**src/rtl/csa_accum_ctrl.sv**
```systemverilog
// ---------------------------------------------------------------------------
// csa_accum_ctrl
//   Sequencing controller for a row of 1-bit 4:2 carry-save compressor cells.
//   Each accepted beat folds an operand pair into a redundant (sum, carry)
//   state with no carry chain. After the last beat, a single carry-propagate
//   add resolves the state. The result is returned over a valid/ready
//   handshake.
//
// Ports:
//   clk_i, rst_i        clock, synchronous active-high reset
//   clear_i             synchronous abort back to IDLE (state zeroed)
//   in_valid_i/in_ready_o  operand beat handshake
//   in_a_i, in_b_i      unsigned operands (zero-extended to ACC_W)
//   in_b_en_i           0 treats in_b_i as zero for that beat
//   in_last_i           final beat of a reduction
//   out_valid_o/out_ready_i  result handshake
//   out_result_o        sum of accepted operands mod 2^ACC_W
//   out_beats_o         accepted beats, saturating
//   busy_o              high whenever not IDLE
// ---------------------------------------------------------------------------
module csa_accum_ctrl #(
    parameter int W     = 32,
    parameter int ACC_W = 40,
    parameter int CNT_W = 8
) (
    input  logic             clk_i,
    input  logic             rst_i,
    input  logic             clear_i,
    input  logic             in_valid_i,
    output logic             in_ready_o,
    input  logic [W-1:0]     in_a_i,
    input  logic [W-1:0]     in_b_i,
    input  logic             in_b_en_i,
    input  logic             in_last_i,
    output logic             out_valid_o,
    input  logic             out_ready_i,
    output logic [ACC_W-1:0] out_result_o,
    output logic [CNT_W-1:0] out_beats_o,
    output logic             busy_o
);

    typedef enum logic [1:0] {
        IDLE    = 2'd0,
        ACC     = 2'd1,
        RESOLVE = 2'd2,
        OUT     = 2'd3
    } state_t;

    state_t state_r;
    state_t state_s;

    logic [ACC_W-1:0] sum_r;
    logic [ACC_W-1:0] carry_r;
    logic [ACC_W-1:0] out_result_r;
    logic [CNT_W-1:0] beat_cnt_r;
    logic [CNT_W-1:0] out_beats_r;
    logic             out_valid_r;

    logic             accept_s;
    logic             handshake_s;
    logic [ACC_W-1:0] a_ext_s;
    logic [ACC_W-1:0] b_ext_s;
    logic [ACC_W-1:0] op1_s;
    logic [ACC_W-1:0] op2_s;
    logic [ACC_W-1:0] row_sum_s;
    logic [ACC_W-1:0] row_c_s;
    logic [ACC_W-1:0] row_carry_s;
    logic [2:0]       cell_s;
    logic             e_s;
    logic [CNT_W-1:0] cnt_base_s;
    logic [CNT_W-1:0] cnt_next_s;

    // One 4:2 compressor cell; returns {e_out, c, s}.
    // o1+o2+o3+o4+e_in == s + 2*(c + e_out). e_out does not depend on e_in,
    // so the lateral chain is only one cell deep.
    function automatic logic [2:0] cmp42(
        input logic o1,
        input logic o2,
        input logic o3,
        input logic o4,
        input logic e_in
    );
        logic s1;
        logic e_out;
        logic c;
        logic s;
        s1    = o1 ^ o2 ^ o3;
        e_out = (o1 & o2) | (o1 & o3) | (o2 & o3);
        s     = s1 ^ o4 ^ e_in;
        c     = (s1 & o4) | (s1 & e_in) | (o4 & e_in);
        return {e_out, c, s};
    endfunction

    assign in_ready_o   = (state_r == IDLE) || (state_r == ACC);
    assign busy_o       = (state_r != IDLE);
    assign out_valid_o  = out_valid_r;
    assign out_result_o = out_result_r;
    assign out_beats_o  = out_beats_r;

    // A beat presented alongside clear_i is dropped.
    assign accept_s    = in_valid_i && in_ready_o && !clear_i;
    assign handshake_s = out_valid_r && out_ready_i;

    // Compressor row: operand selection and per-bit cell evaluation.
    always_comb begin
        a_ext_s     = ACC_W'(in_a_i);
        b_ext_s     = in_b_en_i ? ACC_W'(in_b_i) : {ACC_W{1'b0}};
        // A reduction started from IDLE always begins from a zero state.
        op1_s       = (state_r == IDLE) ? {ACC_W{1'b0}} : sum_r;
        op2_s       = (state_r == IDLE) ? {ACC_W{1'b0}} : carry_r;
        row_sum_s   = {ACC_W{1'b0}};
        row_c_s     = {ACC_W{1'b0}};
        cell_s      = 3'b000;
        e_s         = 1'b0;
        for (int i = 0; i < ACC_W; i++) begin
            cell_s       = cmp42(op1_s[i], op2_s[i], a_ext_s[i], b_ext_s[i], e_s);
            row_sum_s[i] = cell_s[0];
            row_c_s[i]   = cell_s[1];
            e_s          = cell_s[2];
        end
        // The carry weight is one bit up. The MSB carry and the final E fall off (mod 2^ACC_W).
        row_carry_s = row_c_s << 1;
    end

    // Saturating beat counter increment.
    always_comb begin
        cnt_base_s = (state_r == IDLE) ? {CNT_W{1'b0}} : beat_cnt_r;
        if (&cnt_base_s) begin
            cnt_next_s = cnt_base_s;
        end else begin
            cnt_next_s = cnt_base_s + CNT_W'(1'b1);
        end
    end

    // Next-state logic; clear_i overrides every transition.
    always_comb begin
        state_s = state_r;
        if (clear_i) begin
            state_s = IDLE;
        end else begin
            case (state_r)
                IDLE, ACC: begin
                    if (accept_s) begin
                        state_s = in_last_i ? RESOLVE : ACC;
                    end else begin
                        state_s = state_r;
                    end
                end
                RESOLVE: state_s = OUT;
                OUT: begin
                    if (handshake_s) begin
                        state_s = IDLE;
                    end else begin
                        state_s = OUT;
                    end
                end
                default: state_s = IDLE;
            endcase
        end
    end

    // State register.
    always_ff @(posedge clk_i) begin
        if (rst_i) begin
            state_r <= IDLE;
        end else begin
            state_r <= state_s;
        end
    end

    // Redundant accumulator, beat counter and registered result.
    always_ff @(posedge clk_i) begin
        if (rst_i) begin
            sum_r        <= {ACC_W{1'b0}};
            carry_r      <= {ACC_W{1'b0}};
            beat_cnt_r   <= {CNT_W{1'b0}};
            out_result_r <= {ACC_W{1'b0}};
            out_beats_r  <= {CNT_W{1'b0}};
            out_valid_r  <= 1'b0;
        end else if (clear_i) begin
            // The last result stays visible; everything else restarts.
            sum_r       <= {ACC_W{1'b0}};
            carry_r     <= {ACC_W{1'b0}};
            beat_cnt_r  <= {CNT_W{1'b0}};
            out_valid_r <= 1'b0;
        end else begin
            if (accept_s) begin
                sum_r      <= row_sum_s;
                carry_r    <= row_carry_s;
                beat_cnt_r <= cnt_next_s;
            end else if (handshake_s) begin
                sum_r      <= {ACC_W{1'b0}};
                carry_r    <= {ACC_W{1'b0}};
                beat_cnt_r <= {CNT_W{1'b0}};
            end else begin
                sum_r      <= sum_r;
                carry_r    <= carry_r;
                beat_cnt_r <= beat_cnt_r;
            end

            if (state_r == RESOLVE) begin
                out_result_r <= sum_r + carry_r;
                out_beats_r  <= beat_cnt_r;
                out_valid_r  <= 1'b1;
            end else if (handshake_s) begin
                out_valid_r  <= 1'b0;
            end else begin
                out_valid_r  <= out_valid_r;
            end
        end
    end

endmodule

```
**config.mk**
```make
export PLATFORM = ihp-sg13g2
export DESIGN_NAME = csa_accum_ctrl
export DESIGN_NICKNAME = d
export VERILOG_FILES = /design/src/rtl/csa_accum_ctrl.sv
export SDC_FILE = /design/constraint.sdc
export NUM_CORES = 1
export LEC_CHECK = 0
export ABC_AREA = 1
export BUFFER_PORTS_ARGS = -buffer_cell sg13g2_buf_2
export CAP_MARGIN = 30
export CORE_ASPECT_RATIO = 2
export CORE_UTILIZATION = 40
export DETAILED_ROUTE_END_ITERATION = 8
export PLACE_DENSITY = 0.57
export SETUP_SLACK_MARGIN = 0.5
export SYNTH_ARGS = -nofsm -noshare
export SYNTH_HDL_FRONTEND = slang
export SYNTH_SLANG_ARGS = --single-unit
```
**constraint.sdc**
```tcl
create_clock -name clk_i -period 2.5 [get_ports clk_i]
set_input_delay 0.125 -clock clk_i [delete_from_list [all_inputs] [get_ports clk_i]]
set_output_delay 0.125 -clock clk_i [all_outputs]
set_load 0.01 [all_outputs]
```
**ihp-sg13g2_excerpts/config.mk**
```make
# From ihp-sg13g2/config.mk (excerpt)
# A value set with ?= is a default, which the design's own settings replace.
export DONT_USE_CELLS += \
sg13g2_lgcp_1 \
sg13g2_sighold \
sg13g2_slgcp_1 \
sg13g2_dfrbp_2
export IO_PLACER_V ?= Metal2
export IO_PLACER_H ?= Metal3
export MIN_ROUTING_LAYER    ?= Metal2
export MAX_ROUTING_LAYER    ?= Metal5
```
**ihp-sg13g2_excerpts/tech.lef**
```lef
# From ihp-sg13g2/lef/sg13g2_tech.lef (excerpt)
LAYER Metal1
  TYPE ROUTING ;
  DIRECTION HORIZONTAL ;
  PITCH 0.42 ;
  WIDTH 0.16 ;
END Metal1
LAYER Metal2
  TYPE ROUTING ;
  DIRECTION VERTICAL ;
  PITCH 0.48 ;
  WIDTH 0.20 ;
END Metal2
LAYER Metal3
  TYPE ROUTING ;
  DIRECTION HORIZONTAL ;
  PITCH 0.42 ;
  WIDTH 0.20 ;
END Metal3
LAYER Metal4
  TYPE ROUTING ;
  DIRECTION VERTICAL ;
  PITCH 0.48 ;
  WIDTH 0.20 ;
END Metal4
LAYER Metal5
  TYPE ROUTING ;
  DIRECTION HORIZONTAL ;
  PITCH 0.42 ;
  WIDTH 0.20 ;
END Metal5
# From ihp-sg13g2/lef/sg13g2_stdcell.lef (excerpt)
SITE CoreSite
  CLASS CORE ;
  SIZE 0.48 BY 3.78 ;
END CoreSite
```
**ihp-sg13g2_excerpts/setRC.tcl**
```tcl
# From ihp-sg13g2/setRC.tcl (excerpt)
# kohm/um and pF/um, for estimates until the routed wires are extracted.
set_layer_rc -layer Metal2 -resistance 2.53519E-03 -capacitance 1.69121E-04
set_layer_rc -layer Metal3 -resistance 1.54329E-03 -capacitance 1.82832E-04
set_layer_rc -layer Metal4 -resistance 6.31424E-04 -capacitance 1.66454E-04
set_layer_rc -layer Metal5 -resistance 6.84051E-04 -capacitance 8.57431E-05
set_wire_rc -signal -resistance 2.07259E-03 -capacitance 1.73072E-04
set_wire_rc -clock -resistance 2.48603E-03 -capacitance 1.44812E-04
```
**ihp-sg13g2_excerpts/cells.lib**
```liberty
/* Parts of the Liberty data used for synthesis and timing (excerpt, values as in the source).
   Cells: for some kinds of gate, the type with the most total area after synthesis of the first
   run. It also covers part of the worst setup path after layout of the first run. Delay tables are
   given for some arcs of that path. Of an arc's conditions, only those that set its delay on the
   path are kept. Everything else is left out. */
/* ihp-sg13g2/lib/sg13g2_stdcell_typ_1p20V_25C.lib */
library (sg13g2_stdcell_typ_1p20V_25C) {
  delay_model : table_lookup;
  capacitive_load_unit (1,pf);
  leakage_power_unit : "1pW";
  time_unit : "1ns";
  voltage_unit : "1V";
  nom_temperature : 25;
  nom_voltage : 1.2;
  operating_conditions (sg13g2_stdcell_typ_1p20V_25C) {
    process : 1;
    temperature : 25;
    voltage : 1.2;
  }
  lu_table_template (TIMING_DELAY_7x7ds1) {
    variable_1 : input_net_transition;
    variable_2 : total_output_net_capacitance;
  }
  cell (sg13g2_a21oi_1) {
    area : 9.072;
    cell_leakage_power : 114.477;
    pin (Y) {
      direction : "output";
      function : "!((A1*A2)+B1)";
    }
    pin (A1) {
      direction : "input";
      capacitance : 0.00301392;
      rise_capacitance : 0.00298592;
      fall_capacitance : 0.00304192;
    }
    pin (A2) {
      direction : "input";
      capacitance : 0.00304949;
      rise_capacitance : 0.00309582;
      fall_capacitance : 0.00300316;
    }
    pin (B1) {
      direction : "input";
      capacitance : 0.00287829;
      rise_capacitance : 0.0029488;
      fall_capacitance : 0.00280779;
    }
  }
  cell (sg13g2_dfrbpq_1) {
    area : 48.9888;
    cell_leakage_power : 510.516;
    pin (Q) {
      direction : "output";
      function : "IQ";
    }
    pin (CLK) {
      direction : "input";
      capacitance : 0.00276968;
      rise_capacitance : 0.00296935;
      fall_capacitance : 0.00253673;
    }
    pin (D) {
      direction : "input";
      capacitance : 0.00141962;
      rise_capacitance : 0.00140953;
      fall_capacitance : 0.00142972;
    }
    pin (RESET_B) {
      direction : "input";
      capacitance : 0.00508666;
      rise_capacitance : 0.00509659;
      fall_capacitance : 0.00507838;
    }
    ff (IQ,IQN) {
      clear : "RESET_B'";
      clocked_on : "CLK";
      next_state : "D";
    }
  }
  cell (sg13g2_nand2_1) {
    area : 7.2576;
    cell_leakage_power : 81.2456;
    pin (Y) {
      direction : "output";
      function : "!(A*B)";
    }
    pin (A) {
      direction : "input";
      capacitance : 0.00288593;
      rise_capacitance : 0.00292764;
      fall_capacitance : 0.00284422;
    }
    pin (B) {
      direction : "input";
      capacitance : 0.00297812;
      rise_capacitance : 0.00309603;
      fall_capacitance : 0.0028602;
    }
  }
  cell (sg13g2_nor2_2) {
    area : 10.8864;
    pin (Y) {
      direction : "output";
      function : "!(A+B)";
      timing () {
        related_pin : "A";
        timing_sense : negative_unate;
        timing_type : combinational;
        cell_fall (TIMING_DELAY_7x7ds1) {
          index_1 ("0.0186, 0.0966, 0.174, 0.3294, 0.6408, 1.263, 2.5074");
          index_2 ("0.001, 0.0234, 0.039, 0.0648, 0.108, 0.18, 0.3");
          values ( \
            "0.0236448, 0.0508169, 0.0683908, 0.097183, 0.145152, 0.224997, 0.357875", \
            "0.0488899, 0.091966, 0.11369, 0.145627, 0.195128, 0.275196, 0.407952", \
            "0.0630889, 0.119788, 0.147083, 0.184969, 0.24015, 0.323685, 0.457255", \
            "0.0821447, 0.160538, 0.196736, 0.246165, 0.313683, 0.409898, 0.552432", \
            "0.107761, 0.21851, 0.269656, 0.336558, 0.427792, 0.549322, 0.718819", \
            "0.140389, 0.295625, 0.369342, 0.466302, 0.592059, 0.759088, 0.979223", \
            "0.180284, 0.392225, 0.497334, 0.637543, 0.821696, 1.05597, 1.36156" \
          );
        }
      }
    }
    pin (A) {
      direction : "input";
      capacitance : 0.00580332;
      rise_capacitance : 0.0057576;
      fall_capacitance : 0.00584904;
    }
    pin (B) {
      direction : "input";
      capacitance : 0.00560432;
      rise_capacitance : 0.00575112;
      fall_capacitance : 0.00545751;
    }
  }
  cell (sg13g2_o21ai_1) {
    area : 9.072;
    pin (Y) {
      direction : "output";
      function : "!((A1+A2)*B1)";
      timing () {
        related_pin : "A1";
        timing_sense : negative_unate;
        timing_type : combinational;
        cell_rise (TIMING_DELAY_7x7ds1) {
          index_1 ("0.0186, 0.0966, 0.174, 0.3294, 0.6408, 1.263, 2.5074");
          index_2 ("0.001, 0.0234, 0.039, 0.0648, 0.108, 0.18, 0.3");
          values ( \
            "0.0668415, 0.223627, 0.330984, 0.508018, 0.804765, 1.29807, 2.12143", \
            "0.0953483, 0.256032, 0.363672, 0.540956, 0.837477, 1.33134, 2.15476", \
            "0.113884, 0.283765, 0.391799, 0.569293, 0.86581, 1.36012, 2.18272", \
            "0.14018, 0.334521, 0.447091, 0.626565, 0.923634, 1.41808, 2.24234", \
            "0.177062, 0.419033, 0.545726, 0.737104, 1.04045, 1.5361, 2.35958", \
            "0.230108, 0.545586, 0.69841, 0.92049, 1.25197, 1.76604, 2.59242", \
            "0.311662, 0.729801, 0.929623, 1.20332, 1.59581, 2.17108, 3.04503" \
          );
        }
      }
    }
    pin (A1) {
      direction : "input";
      capacitance : 0.00337155;
      rise_capacitance : 0.00346418;
      fall_capacitance : 0.00327892;
    }
    pin (A2) {
      direction : "input";
      capacitance : 0.0033406;
      rise_capacitance : 0.00352754;
      fall_capacitance : 0.00315366;
    }
    pin (B1) {
      direction : "input";
      capacitance : 0.00320963;
      rise_capacitance : 0.00329962;
      fall_capacitance : 0.00311964;
    }
  }
  cell (sg13g2_xnor2_1) {
    area : 14.5152;
    pin (Y) {
      direction : "output";
      function : "!(A^B)";
      timing () {
        related_pin : "B";
        timing_sense : positive_unate;
        timing_type : combinational;
        when : "A";
        cell_rise (TIMING_DELAY_7x7ds1) {
          index_1 ("0.0186, 0.0966, 0.174, 0.3294, 0.6408, 1.263, 2.5074");
          index_2 ("0.001, 0.0234, 0.039, 0.0648, 0.108, 0.18, 0.3");
          values ( \
            "0.0680719, 0.134896, 0.177704, 0.248856, 0.36832, 0.567506, 0.899342", \
            "0.100331, 0.168662, 0.211868, 0.283028, 0.402285, 0.601294, 0.933372", \
            "0.121679, 0.190904, 0.234317, 0.305513, 0.424818, 0.623668, 0.955764", \
            "0.151833, 0.223555, 0.266759, 0.337825, 0.457747, 0.656362, 0.988317", \
            "0.193827, 0.272249, 0.315637, 0.386263, 0.505466, 0.704191, 1.03646", \
            "0.248798, 0.339586, 0.384086, 0.45566, 0.573466, 0.77121, 1.1025", \
            "0.320612, 0.432492, 0.480335, 0.552726, 0.672576, 0.87284, 1.20327" \
          );
        }
      }
    }
    pin (A) {
      direction : "input";
      capacitance : 0.00562179;
      rise_capacitance : 0.00565498;
      fall_capacitance : 0.0055886;
    }
    pin (B) {
      direction : "input";
      capacitance : 0.00508831;
      rise_capacitance : 0.00510961;
      fall_capacitance : 0.00506701;
    }
  }
}
```
---- Cells and area after synthesis of the first run, for the excerpt's cell types ----
cells by type
  library cell      count  area (sq um)
  dfrbpq_1          138    6,760.5
  nand2_1           284    2,061.2
  a21oi_1           188    1,705.5
  o21ai_1           113    1,025.1
  xnor2_1           51     740.3
  nor2_2            8      87.1
  other types (24)  584    4,782.7
  total             1,366  17,162.3

---- Cell delays on the worst setup path of the routed design of the first run ----
With extracted wires. A load is pins plus wire; the timer also models wire resistance, so a delay can differ from the table's value at that load.
start of the path
  path kind ............................... reg-to-reg
  clock arrival at the launching flip-flop .. 0.3021 ns
arcs
  library cell    arc       edges         wire delay to the input (ns)  input slew (ns)  fanout  load (pF)  arc delay (ns)
  dfrbpq_2        CLK -> Q  rise -> rise  0.0000                        0.0200           3       0.0149     0.1900
  nor2_2          A -> Y    rise -> fall  0.0001                        0.0435           3       0.0114     0.0467
  o21ai_1         A1 -> Y   fall -> rise  0.0001                        0.0321           2       0.0154     0.1729
  buf_1           A -> X    rise -> rise  0.0004                        0.1810           1       0.0066     0.1217
  buf_1           A -> X    rise -> rise  0.0001                        0.0411           1       0.0051     0.0713
  buf_1           A -> X    rise -> rise  0.0000                        0.0308           1       0.0062     0.0700
  buf_1           A -> X    rise -> rise  0.0001                        0.0345           1       0.0044     0.0665
  buf_1           A -> X    rise -> rise  0.0000                        0.0280           1       0.0039     0.0622
  buf_1           A -> X    rise -> rise  0.0000                        0.0259           1       0.0056     0.0664
  buf_1           A -> X    rise -> rise  0.0001                        0.0323           1       0.0028     0.0609
  buf_1           A -> X    rise -> rise  0.0000                        0.0222           1       0.0061     0.0661
  buf_1           A -> X    rise -> rise  0.0001                        0.0339           1       0.0106     0.0844
  (+10 left out)  -         -             -                             -                -       -          -
  buf_1           A -> X    rise -> rise  0.0000                        0.0252           1       0.0094     0.0772
  buf_1           A -> X    rise -> rise  0.0002                        0.0470           1       0.0052     0.0742
  buf_1           A -> X    rise -> rise  0.0000                        0.0315           1       0.0034     0.0622
  buf_1           A -> X    rise -> rise  0.0000                        0.0241           1       0.0063     0.0676
  buf_1           A -> X    rise -> rise  0.0001                        0.0348           1       0.0097     0.0821
  buf_1           A -> X    rise -> rise  0.0002                        0.0482           1       0.0077     0.0819
  buf_1           A -> X    rise -> rise  0.0001                        0.0407           1       0.0050     0.0708
  buf_1           A -> X    rise -> rise  0.0000                        0.0303           1       0.0084     0.0762
  buf_1           A -> X    rise -> rise  0.0001                        0.0429           1       0.0071     0.0779
  buf_1           A -> X    rise -> rise  0.0001                        0.0383           1       0.0066     0.0744
  xnor2_1         B -> Y    rise -> rise  0.0000                        0.0362           1       0.0058     0.0896
  a21oi_1         A1 -> Y   rise -> fall  0.0000                        0.0805           1       0.0027     0.0706
at the end point
  arrival time ............................ 2.9661 ns
  required time ........................... 2.6760 ns
  path slack .............................. -0.2901 ns

==> results.toml, run 1 <==
[power_and_ir_drop]
worst_vdd_ir_uv = 4870
cellPowerDensity_nw_per_um2 = 321
power.leakage_nw = 1350

[synthesis]
post_synth_inst_count = 1366
syn-mean-instance-area_um2 = 12.6
post-synth-top-area-fraction_pct = 39.4
yosys.cell_count.top_type = "sg13g2_nand2_1"
ys_top_cells_by_count = "284 x sg13g2_nand2_1, 188 x sg13g2_a21oi_1, 138 x sg13g2_dfrbpq_1, 129 x sg13g2_inv_1, 121 x sg13g2_nor2_1"
synth_top_area_cell = "sg13g2_dfrbpq_1"
yosysWarnings = 1
ys_top_cells_by_area = "sg13g2_dfrbpq_1 39%, sg13g2_nand2_1 12%, sg13g2_a21oi_1 9.9%"
synth-main-ff-cell = "sg13g2_dfrbpq_1"
synth_seq_area_share_pct = 39.4
synth.cell_area_um2 = 17200
synth-seq-cells = 138
yosys.cell_types.count = 30

[drt]
route.antenna.remaining_nets = 0
drtPass1Iterations = 4
routed-via-count = 9859
routed_via_density = 5.38
detail_route.wirelength.metal2_mm = 23.6
metal3_wirelength_mm = 16.0
wl_metal4_mm = 2.38
post_drt_wl_per_cell_um = 22.9
overall_routed_net_length_mm = 42.0
residual_drc_count = 0
detail_route.iter0.violations = 536

[status]
failed_checks = "fanout limit, setup timing"
outcome = "complete, but fails checks"

[cts]
clk_pin_slew_ns = 0.02
largest_buffer_count_on_any_clock_path = 3
clk_latency_ns = 0.30
cts-buffers-inserted = 49
cts_tree = "done"
root_buffer_master = "sg13g2_buf_16"
clock-sinks = 138
htree_levels = 5

[sta]
final.setup.worst_slack_ns = -0.290
final.hold.worst_slack_ns = 0.0885
timing.final.max_slew_violations = 0
drv_fanout = 1
final-hold-violation-count = 0
achievable-frequency_ghz = 0.358
finalCritPeriodShare_pct = 112
worst_slew_margin_rel_pct = 74.4
setup_tns_ns = -0.546
rsz_0062_raised_after_global_routing = "true"
final.setup_skew_ns = 0.0212
total_setup_violations_reported_at_the_end_of_the_flow = 4
max_slew.worst_pin.slew_ns = 0.642
final.min_clock_period_ns = 2.79

[layout]
layout-drive-gt1-share_pct = 15.8
diodes = 0
finish.cell_count_without_fillers = 1831
area_growth_from_synthesis_to_layout_pct = 32.4
final_stage_net_count = 1894

[setup_path]
critical_path_class = "reg2reg"
crit-reg2reg-launch = "sum_r[2]"
worstRegToRegCells = 33
signal_arrival_time_at_the_worst_endpoint_ns = 2.97
reg2reg_setup_slack_ns = -0.29
critPathCaptureType = "flip-flop"
startpoint_type = "flip-flop"
r2r-end = "out_result_o[3]"
cpMostUsedCell = "sg13g2_buf_1"
cp_slowest_cell = "sg13g2_dfrbpq_2"
startpoint = "sum_r[2]"
crit_path_max_fanout = 3
critical-path-max-stage-delay_ns = 0.19
cp_data_required_time_ns = 2.68

[global_routing]
grt_pass1_vias = 9402
gr-usage-all-layers_pct = 9.43
first_pass_grt_wire_length_mm = 63.2
antenna_found_initial = 0
grt_start_max_net_pins = 17
remaining_overflow_grt = 0

[die]
num_rows = 77
die_x_um = 181
dieHeight_um = 328
floorplan.tapcells = 0
initial_core_utilization_pct = 40.4
core_area_um2 = 42500
io_pins = 122
area_of_the_die_um2 = 59500

[placement]
place_inst = 1651
place.gp.congestion = 0.499
place_hpwl_mm = 32.0
placement.io_buffers = 121

[hold_path]
hold_path_cells = 3
hold_class = "in2reg"
hp-start = "in_valid_i"
min_delay_worst_endpoint = "state_r[0]"

[job]
maxCapViolations = 0
## layer usage
metal,track usage (%),up-vias,share of wire (%)
Metal1,-,5289,-
Metal2,25.7,4299,56
Metal3,13.0,265,38
Metal4,0.658,6,5.7
Metal5,0,-,0.079
## area by class of cell
class	count	area (um2)
Sequential cell	138	6770
Inverter	142	820
Fill cell	2521	19700
Timing Repair Buffer	327	2670
Multi-Input combinational cell	1027	9190
Clock inverter	10	54.4
Tie cell	138	1000
Clock buffer	49	2220
## through the flow
step	cell area [um2]	utilization, %	worst slack, ns	total power, W
floorplan	18200	-	0.504	0.00331
global placement	19400	45.7	0.180	0.00346
detailed placement	19400	45.7	0.122	0.00346
CTS	22400	52.6	0.193	0.00732
global route	22700	53.5	-0.469	0.00749
finish	22700	53.5	-0.290	0.00729
## how the worst max path moves through the flow
| stage | to | cells past startpoint |
|---|---|---|
| 4_1_cts | out_result_o[6] | 30 |
| 5_1_grt | out_result_o[3] | 33 |
| 3_3_place_gp | out_result_o[36] | 29 |
| 3_5_place_dp | out_result_o[37] | 30 |
| 6_report | out_result_o[3] | 33 |
| 2_1_floorplan | out_result_o[39] | 30 |
## cell families (layout without fill, tap and decap cells)
logic type | Yosys count | in the layout | synth area share (%)
simple gates | 649 | 649 | 30.7
compound gates | 309 | 309 | 16.5
buf+inv | 200 | 528 | 7.45
flops | 138 | 138 | 39.4
xor+xnor | 69 | 69 | 5.84
other cells | 1 | 138 | 0.0423
## flip-flops by register name, indices dropped and copies added, names as in the netlist
| signal | count |
|---|---|
| out_valid_o | 1 |
| beat_cnt_r | 8 |
| sum_r | 40 |
| carry_r | 39 |
| state_r | 2 |
| out_result_o | 40 |
| out_beats_o | 8 |
## power breakdown
group / internal (W) / total [W] / switching (W)
logic: 0.000132 / 0.000387 / 0.000254
registers: 0.00304 / 0.00306 / 0.0000152
clock network: 0.00285 / 0.00384 / 0.000996
total: 0.00602 / 0.00729 / 0.00127
## cell usage in the layout, fill, tap and decap left out
master / Yosys / routed
sg13g2_a21o_2: 1 / 1
sg13g2_a21oi_1: 188 / 182
sg13g2_a21oi_2: 1 / 7
sg13g2_a221oi_1: 4 / 4
sg13g2_a22oi_1: 2 / 2
sg13g2_and2_1: 6 / 6
sg13g2_and2_2: 1 / 1
sg13g2_buf_1: 55 / 172
sg13g2_buf_16: 0 / 49
sg13g2_buf_2: 0 / 153
sg13g2_buf_4: 1 / 1
sg13g2_dfrbpq_1: 138 / 134
sg13g2_dfrbpq_2: 0 / 4
sg13g2_dlygate4sd3_1: 0 / 1
sg13g2_inv_1: 129 / 138
sg13g2_inv_2: 7 / 8
sg13g2_inv_4: 6 / 6
sg13g2_nand2_1: 284 / 275
sg13g2_nand2_2: 40 / 49
sg13g2_nand2b_1: 40 / 39
sg13g2_nand2b_2: 1 / 2
sg13g2_nand3_1: 79 / 79
sg13g2_nand3b_1: 7 / 7
sg13g2_nand4_1: 1 / 1
sg13g2_nor2_1: 121 / 120
sg13g2_nor2_2: 8 / 9
sg13g2_nor2b_1: 23 / 23
sg13g2_nor3_1: 21 / 21
sg13g2_o21ai_1: 113 / 113
sg13g2_or2_1: 17 / 17
sg13g2_tiehi: 1 / 138
sg13g2_xnor2_1: 51 / 51
sg13g2_xor2_1: 18 / 18
## repair_timing
action                     CTS  global route
gates resized for setup     11            40
hold endpoints to repair     2             0
hold buffers                 1             0
setup buffers               83            37
setup endpoints to repair   18            43
pin swaps                    6            11
## critical path: cells and delay by family, from the launching register on
| kind | cells | cell delay (ns) |
|---|---|---|
| buffers and inverters | 29 | 2.08 |
| AOI/OAI and AO/OA | 2 | 0.24 |
| DFF | 1 | 0.19 |
| xor gates and xnor gates | 1 | 0.09 |
| and+or+nand+nor | 1 | 0.05 |
(Power assumes the default switching activity.)
==> inputs of run 2 (changes only) <==
Settings changed: CELL_PAD_IN_SITES_DETAIL_PLACEMENT set to 1, CELL_PAD_IN_SITES_GLOBAL_PLACEMENT set to 1, PLACE_DENSITY 0.57 to 0.72, SLEW_MARGIN set to 20.
==> run 2 against run 1 <==
Net effect: via count up 0.66%; setup slack better by 0.22 ns; largest power group unchanged; highest routed layer unchanged; non-clock buffer count down 15; routed wire length up 7.4%; register-to-register slack better by 0.22 ns; hold slack better by 0.011 ns; the flow still finishes with violations (fanout limit, setup timing); critical path type unchanged.
==> results.toml, run 2 (same netlist as run 1, synthesis figures left out) <==
[global_routing]
grt_pass1_vias = 10300
remaining_overflow_grt = 0
grtUsagemetal4_pct = 0.476
gr-max-usage-layer = "Metal2"
antenna_found_initial = 0
first_pass_grt_wire_length_mm = 69.4
global_route.usage.metal2_pct = 28.8
grt_start_max_net_pins = 17
gr-usage-all-layers_pct = 10.2
groute.layer.metal3.usage_pct = 13.5

[sta]
final.min_clock_period_ns = 2.57
finalCritPeriodShare_pct = 103
achievable-frequency_ghz = 0.389
rsz_0062_raised_after_global_routing = "true"
drv_fanout = 1
final.setup.worst_slack_ns = -0.0678
total_setup_violations_reported_at_the_end_of_the_flow = 2
setup_tns_ns = -0.129
timing.final.max_slew_violations = 0
final-hold-violation-count = 0
final.setup_skew_ns = 0.0104
max_slew.worst_pin.slew_ns = 0.282
worst_slew_margin_rel_pct = 88.8

[cts]
cts_tree = "done"
clock-sinks = 138
cts-buffers-inserted = 49
largest_buffer_count_on_any_clock_path = 3
root_buffer_master = "sg13g2_buf_16"
clk_pin_slew_ns = 0.02
htree_levels = 5
clk_latency_ns = 0.30

[die]
die_x_um = 181
dieHeight_um = 328
initial_core_utilization_pct = 40.4
floorplan.tapcells = 0
core_area_um2 = 42500
area_of_the_die_um2 = 59500
io_pins = 122
num_rows = 77

[placement]
place_hpwl_mm = 33.8
place.gp.congestion = 0.494
placement.io_buffers = 121

[status]
outcome = "complete, but fails checks"
failed_checks = "fanout limit, setup timing"

[layout]
final_stage_net_count = 1879
layout_common_cells = "274 x sg13g2_nand2_1, 181 x sg13g2_a21oi_1, 154 x sg13g2_buf_2, 154 x sg13g2_buf_1, 138 x sg13g2_tiehi"
seqCellArea_um2 = 6770
multi_input_area_um2 = 9200
area_growth_from_synthesis_to_layout_pct = 32.1
layout-drive-gt1-share_pct = 16.5
diodes = 0
layout.cells.most_common = "sg13g2_nand2_1"
fillerInstances = 3152
layout.core_utilization_pct = 53.4

[setup_path]
cp_data_required_time_ns = 2.67
crit-reg2reg-launch = "sum_r[2]"
worstRegToRegCells = 30
critical-path-max-stage-delay_ns = 0.19
r2r-end = "out_result_o[8]"
cpMostUsedCell = "sg13g2_buf_1"
crit_path_max_fanout = 3
critPathCaptureType = "flip-flop"
signal_arrival_time_at_the_worst_endpoint_ns = 2.74
cp_slowest_cell = "sg13g2_dfrbpq_2"
critical_path_class = "reg2reg"
reg2reg_setup_slack_ns = -0.07
startpoint_type = "flip-flop"

[job]
maxCapViolations = 0

[power_and_ir_drop]
worst_vdd_ir_uv = 12000
power.leakage_nw = 1170
cellPowerDensity_nw_per_um2 = 323

[drt]
detail_route.iter0.violations = 425
residual_drc_count = 0
overall_routed_net_length_mm = 45.1
post_drt_wl_per_cell_um = 24.8
drtPass1Iterations = 5
route.antenna.remaining_nets = 0
routed_via_density = 5.46
routed-via-count = 9924

[hold_path]
hold_class = "in2reg"
hp-start = "in_valid_i"
min_delay_worst_endpoint = "state_r[0]"
hold_path_cells = 3
-- run 2: cell count changes in the layout (fill, tap and decap cells not counted), moves of 2 or more --
cell             change
sg13g2_buf_1        -18
sg13g2_inv_1         -2
sg13g2_buf_8         +2
sg13g2_dfrbpq_2      +2
sg13g2_dfrbpq_1      -2
-- run 2: metrics by stage --
stage	cell area, um2	std cells	hold slack, ns	power, W	setup WS (ns)
floorplan	18200	1503	0.216	0.00331	0.504
global placement	19400	1648	0.291	0.00346	0.162
detailed placement	19400	1648	0.297	0.00346	0.110
CTS	22400	1800	0.0634	0.00734	0.153
global route	22700	1816	0.0827	0.00752	-0.214
finish	22700	1816	0.0999	0.00731	-0.0678
-- run 2: layer usage --
layer / up-vias / wire [um] / part of all wire [%]
Metal5: - / 20 / 0.044
Metal1: 5265 / - / -
Metal4: 2 / 1770 / 3.9
Metal2: 4458 / 26500 / 59
Metal3: 199 / 16800 / 37
-- run 2: power by group --
part | total [W] | internal, W | switching, W
Sequential | 0.00306 | 0.00304 | 0.0000160
Combinational | 0.000393 | 0.000130 | 0.000263
Clock | 0.00386 | 0.00285 | 0.00101
-- run 2: how the worst max path moves through the flow --
stage,startpoint,to
floorplan,sum_r[1],out_result_o[39]
global placement,sum_r[1],out_result_o[39]
detailed placement,sum_r[1],out_result_o[39]
CTS,carry_r[1],out_result_o[8]
global route,carry_r[1],out_result_o[6]
finish,sum_r[2],out_result_o[8]
-- run 2: area by class of cell --
class | instances | area share [%]
clock buffers | 49 | 9.81
inverters | 142 | 3.65
clock inverters | 10 | 0.240
repair buffers | 312 | 11.4
tie cells | 138 | 4.42
multi-input cells | 1027 | 40.6
flip-flops and latches | 138 | 29.9
-- run 2: repair_timing --
action                                  4_1_cts  5_1_grt
hold buffers                                  1        0
endpoints found under the setup margin       26       39
endpoints found under the hold margin         2        0
gates resized for setup                      17       46
setup buffers                                92       16
pin swaps                                    10       15
-- run 2: worst max-delay path, delay by kind of cell (launching register included) --
| family | cells | cell delay (ns) |
|---|---|---|
| flip-flops | 1 | 0.19 |
| AO/OA/AOI/OAI | 2 | 0.22 |
| AND/OR/NAND/NOR | 7 | 0.55 |
| buffers and inverters | 20 | 1.39 |
| XOR/XNOR | 1 | 0.09 |
==> inputs of run 3 (changes only) <==
Settings changed: PLACE_DENSITY 0.72 to 0.75, TNS_END_PERCENT set to 20.
Clock period 2.5 ns to 2.12 ns, I/O delays scaled along.
==> run 3 against run 2 <==
Net effect: the run still ends with fanout limit, setup timing unresolved; critical path depth shrank 1; global-route usage grew 0.59 points; core utilization grew 1.7 points; sequential power grew 18%; design area grew 3.2%; clock-buffer cell count is the same; critical path type unchanged.
==> results.toml, run 3 (same netlist as run 1, synthesis figures left out) <==
[sta]
final.setup_skew_ns = 0.0211
finalCritPeriodShare_pct = 133
max_slew.worst_pin.slew_ns = 0.376
final.min_clock_period_ns = 2.83
achievable-frequency_ghz = 0.354
drv_fanout = 1
rsz_0062_raised_after_global_routing = "true"
final.hold.worst_slack_ns = 0.0768
worst_slew_margin_rel_pct = 85.0
final.setup.worst_slack_ns = -0.709
timing.final.max_slew_violations = 0
total_setup_violations_reported_at_the_end_of_the_flow = 30
final-hold-violation-count = 0

[die]
io_pins = 122
die_x_um = 181
initial_core_utilization_pct = 40.4
core_area_um2 = 42500
dieHeight_um = 328
num_rows = 77
area_of_the_die_um2 = 59500
floorplan.tapcells = 0

[setup_path]
crit-reg2reg-launch = "sum_r[2]"
critical_path_class = "reg2reg"
startpoint_type = "flip-flop"
cpMostUsedCell = "sg13g2_buf_1"
worstRegToRegCells = 29
reg2reg_setup_slack_ns = -0.71
signal_arrival_time_at_the_worst_endpoint_ns = 3.00
cp.buffers_inverters = 21
cp_slowest_cell = "sg13g2_dfrbpq_2"
crit_path_max_fanout = 3
cp_data_required_time_ns = 2.29
critical-path-max-stage-delay_ns = 0.19
r2r-end = "out_result_o[6]"
critPathCaptureType = "flip-flop"
critical-path-top-delay-family = "buffers and inverters"

[drt]
post_drt_wl_per_cell_um = 26.4
overall_routed_net_length_mm = 49.2
routed-via-count = 10400
detail_route.iter0.violations = 584
wl_metal4_mm = 2.93
routed_via_density = 5.57
route.antenna.remaining_nets = 0
detail_route.wirelength.metal2_mm = 28.9
residual_drc_count = 0
metal3_wirelength_mm = 17.4
drtPass1Iterations = 5

[layout]
layout_common_cells = "271 x sg13g2_nand2_1, 181 x sg13g2_a21oi_1, 178 x sg13g2_buf_2, 156 x sg13g2_buf_1, 138 x sg13g2_tiehi"
diodes = 0
multi_input_area_um2 = 9240
layout.core_utilization_pct = 55.1
area_growth_from_synthesis_to_layout_pct = 36.3
final_stage_net_count = 1925
seqCellArea_um2 = 6770
layout-drive-gt1-share_pct = 19.2
fillerInstances = 3175
layout.cells.most_common = "sg13g2_nand2_1"

[status]
failed_checks = "fanout limit, setup timing"
outcome = "complete, but fails checks"

[hold_path]
hold_path_cells = 3
min_delay_worst_endpoint = "state_r[0]"
hp-start = "in_valid_i"
hold_class = "in2reg"

[cts]
cts-buffers-inserted = 49
largest_buffer_count_on_any_clock_path = 3
clock-sinks = 138
cts_tree = "done"
clk_pin_slew_ns = 0.02
clk_latency_ns = 0.30
root_buffer_master = "sg13g2_buf_16"
htree_levels = 5

[global_routing]
grt_start_max_net_pins = 17
antenna_found_initial = 0
grt_pass1_vias = 10500
remaining_overflow_grt = 0
gr-usage-all-layers_pct = 10.8
first_pass_grt_wire_length_mm = 73.0

[placement]
placement.io_buffers = 121
place.gp.congestion = 0.510
place_hpwl_mm = 34.5

[job]
maxCapViolations = 0

[power_and_ir_drop]
power.leakage_nw = 1120
cellPowerDensity_nw_per_um2 = 371
worst_vdd_ir_uv = 5730
run 3: layout make-up:
class	instances	area share (%)
multi-input combinational	1027	39.5
sequential	138	29.0
timing repair buffer	358	13.9
clock buffer	49	9.50
tie	138	4.28
inverter	142	3.58
clock inverter	10	0.233
run 3: stage by stage:
step                power [W]  std cells  cell area [um2]  setup TNS, ns  setup slack [ns]
floorplan             0.00390       1503            18200              0             0.130
global placement      0.00408       1690            19800         -0.475           -0.0812
detailed placement    0.00409       1690            19800          -1.03            -0.140
CTS                   0.00867       1851            22900          -1.21            -0.103
global route          0.00888       1862            23400         -17.23            -0.755
finish                0.00869       1862            23400         -12.82            -0.709
run 3: how the worst max path moves through the flow:
stage	from	to	slack, ns	depth (start not counted)
2_1_floorplan	sum_r[1]	out_result_o[36]	0.13	29
3_3_place_gp	sum_r[1]	out_result_o[36]	-0.08	28
3_5_place_dp	sum_r[1]	out_result_o[36]	-0.14	29
4_1_cts	sum_r[1]	out_result_o[36]	-0.10	29
5_1_grt	carry_r[2]	out_result_o[7]	-0.76	31
6_report	sum_r[2]	out_result_o[6]	-0.71	29
run 3: tightest hold or removal path: stages:
cell,delay [ns]
sg13g2_buf_2,0.06
sg13g2_o21ai_1,0.10
sg13g2_a221oi_1,0.07
run 3: routing by layer:
layer	global-route usage [%]	share of wire, %	vias to the layer above
Metal1	-	-	5361
Metal2	30.3	59	4740
Metal3	13.8	35	271
Metal4	1.32	6.0	0
Metal5	0	0	-
run 3: power by group:
| group | total, W | internal, W | switching [W] |
|---|---|---|---|
| Combinational | 0.000490 | 0.000169 | 0.000321 |
| Sequential | 0.00361 | 0.00359 | 0.0000199 |
| Clock | 0.00459 | 0.00336 | 0.00123 |
| Total | 0.00869 | 0.00711 | 0.00157 |
run 3: what timing repair did:
action                                  CTS  global route
setup buffers                           101            11
endpoints found under the hold margin     2             0
pin swaps                                11            28
resized for setup                        29            93
endpoints found under the setup margin   94            66
hold buffers                              1             0
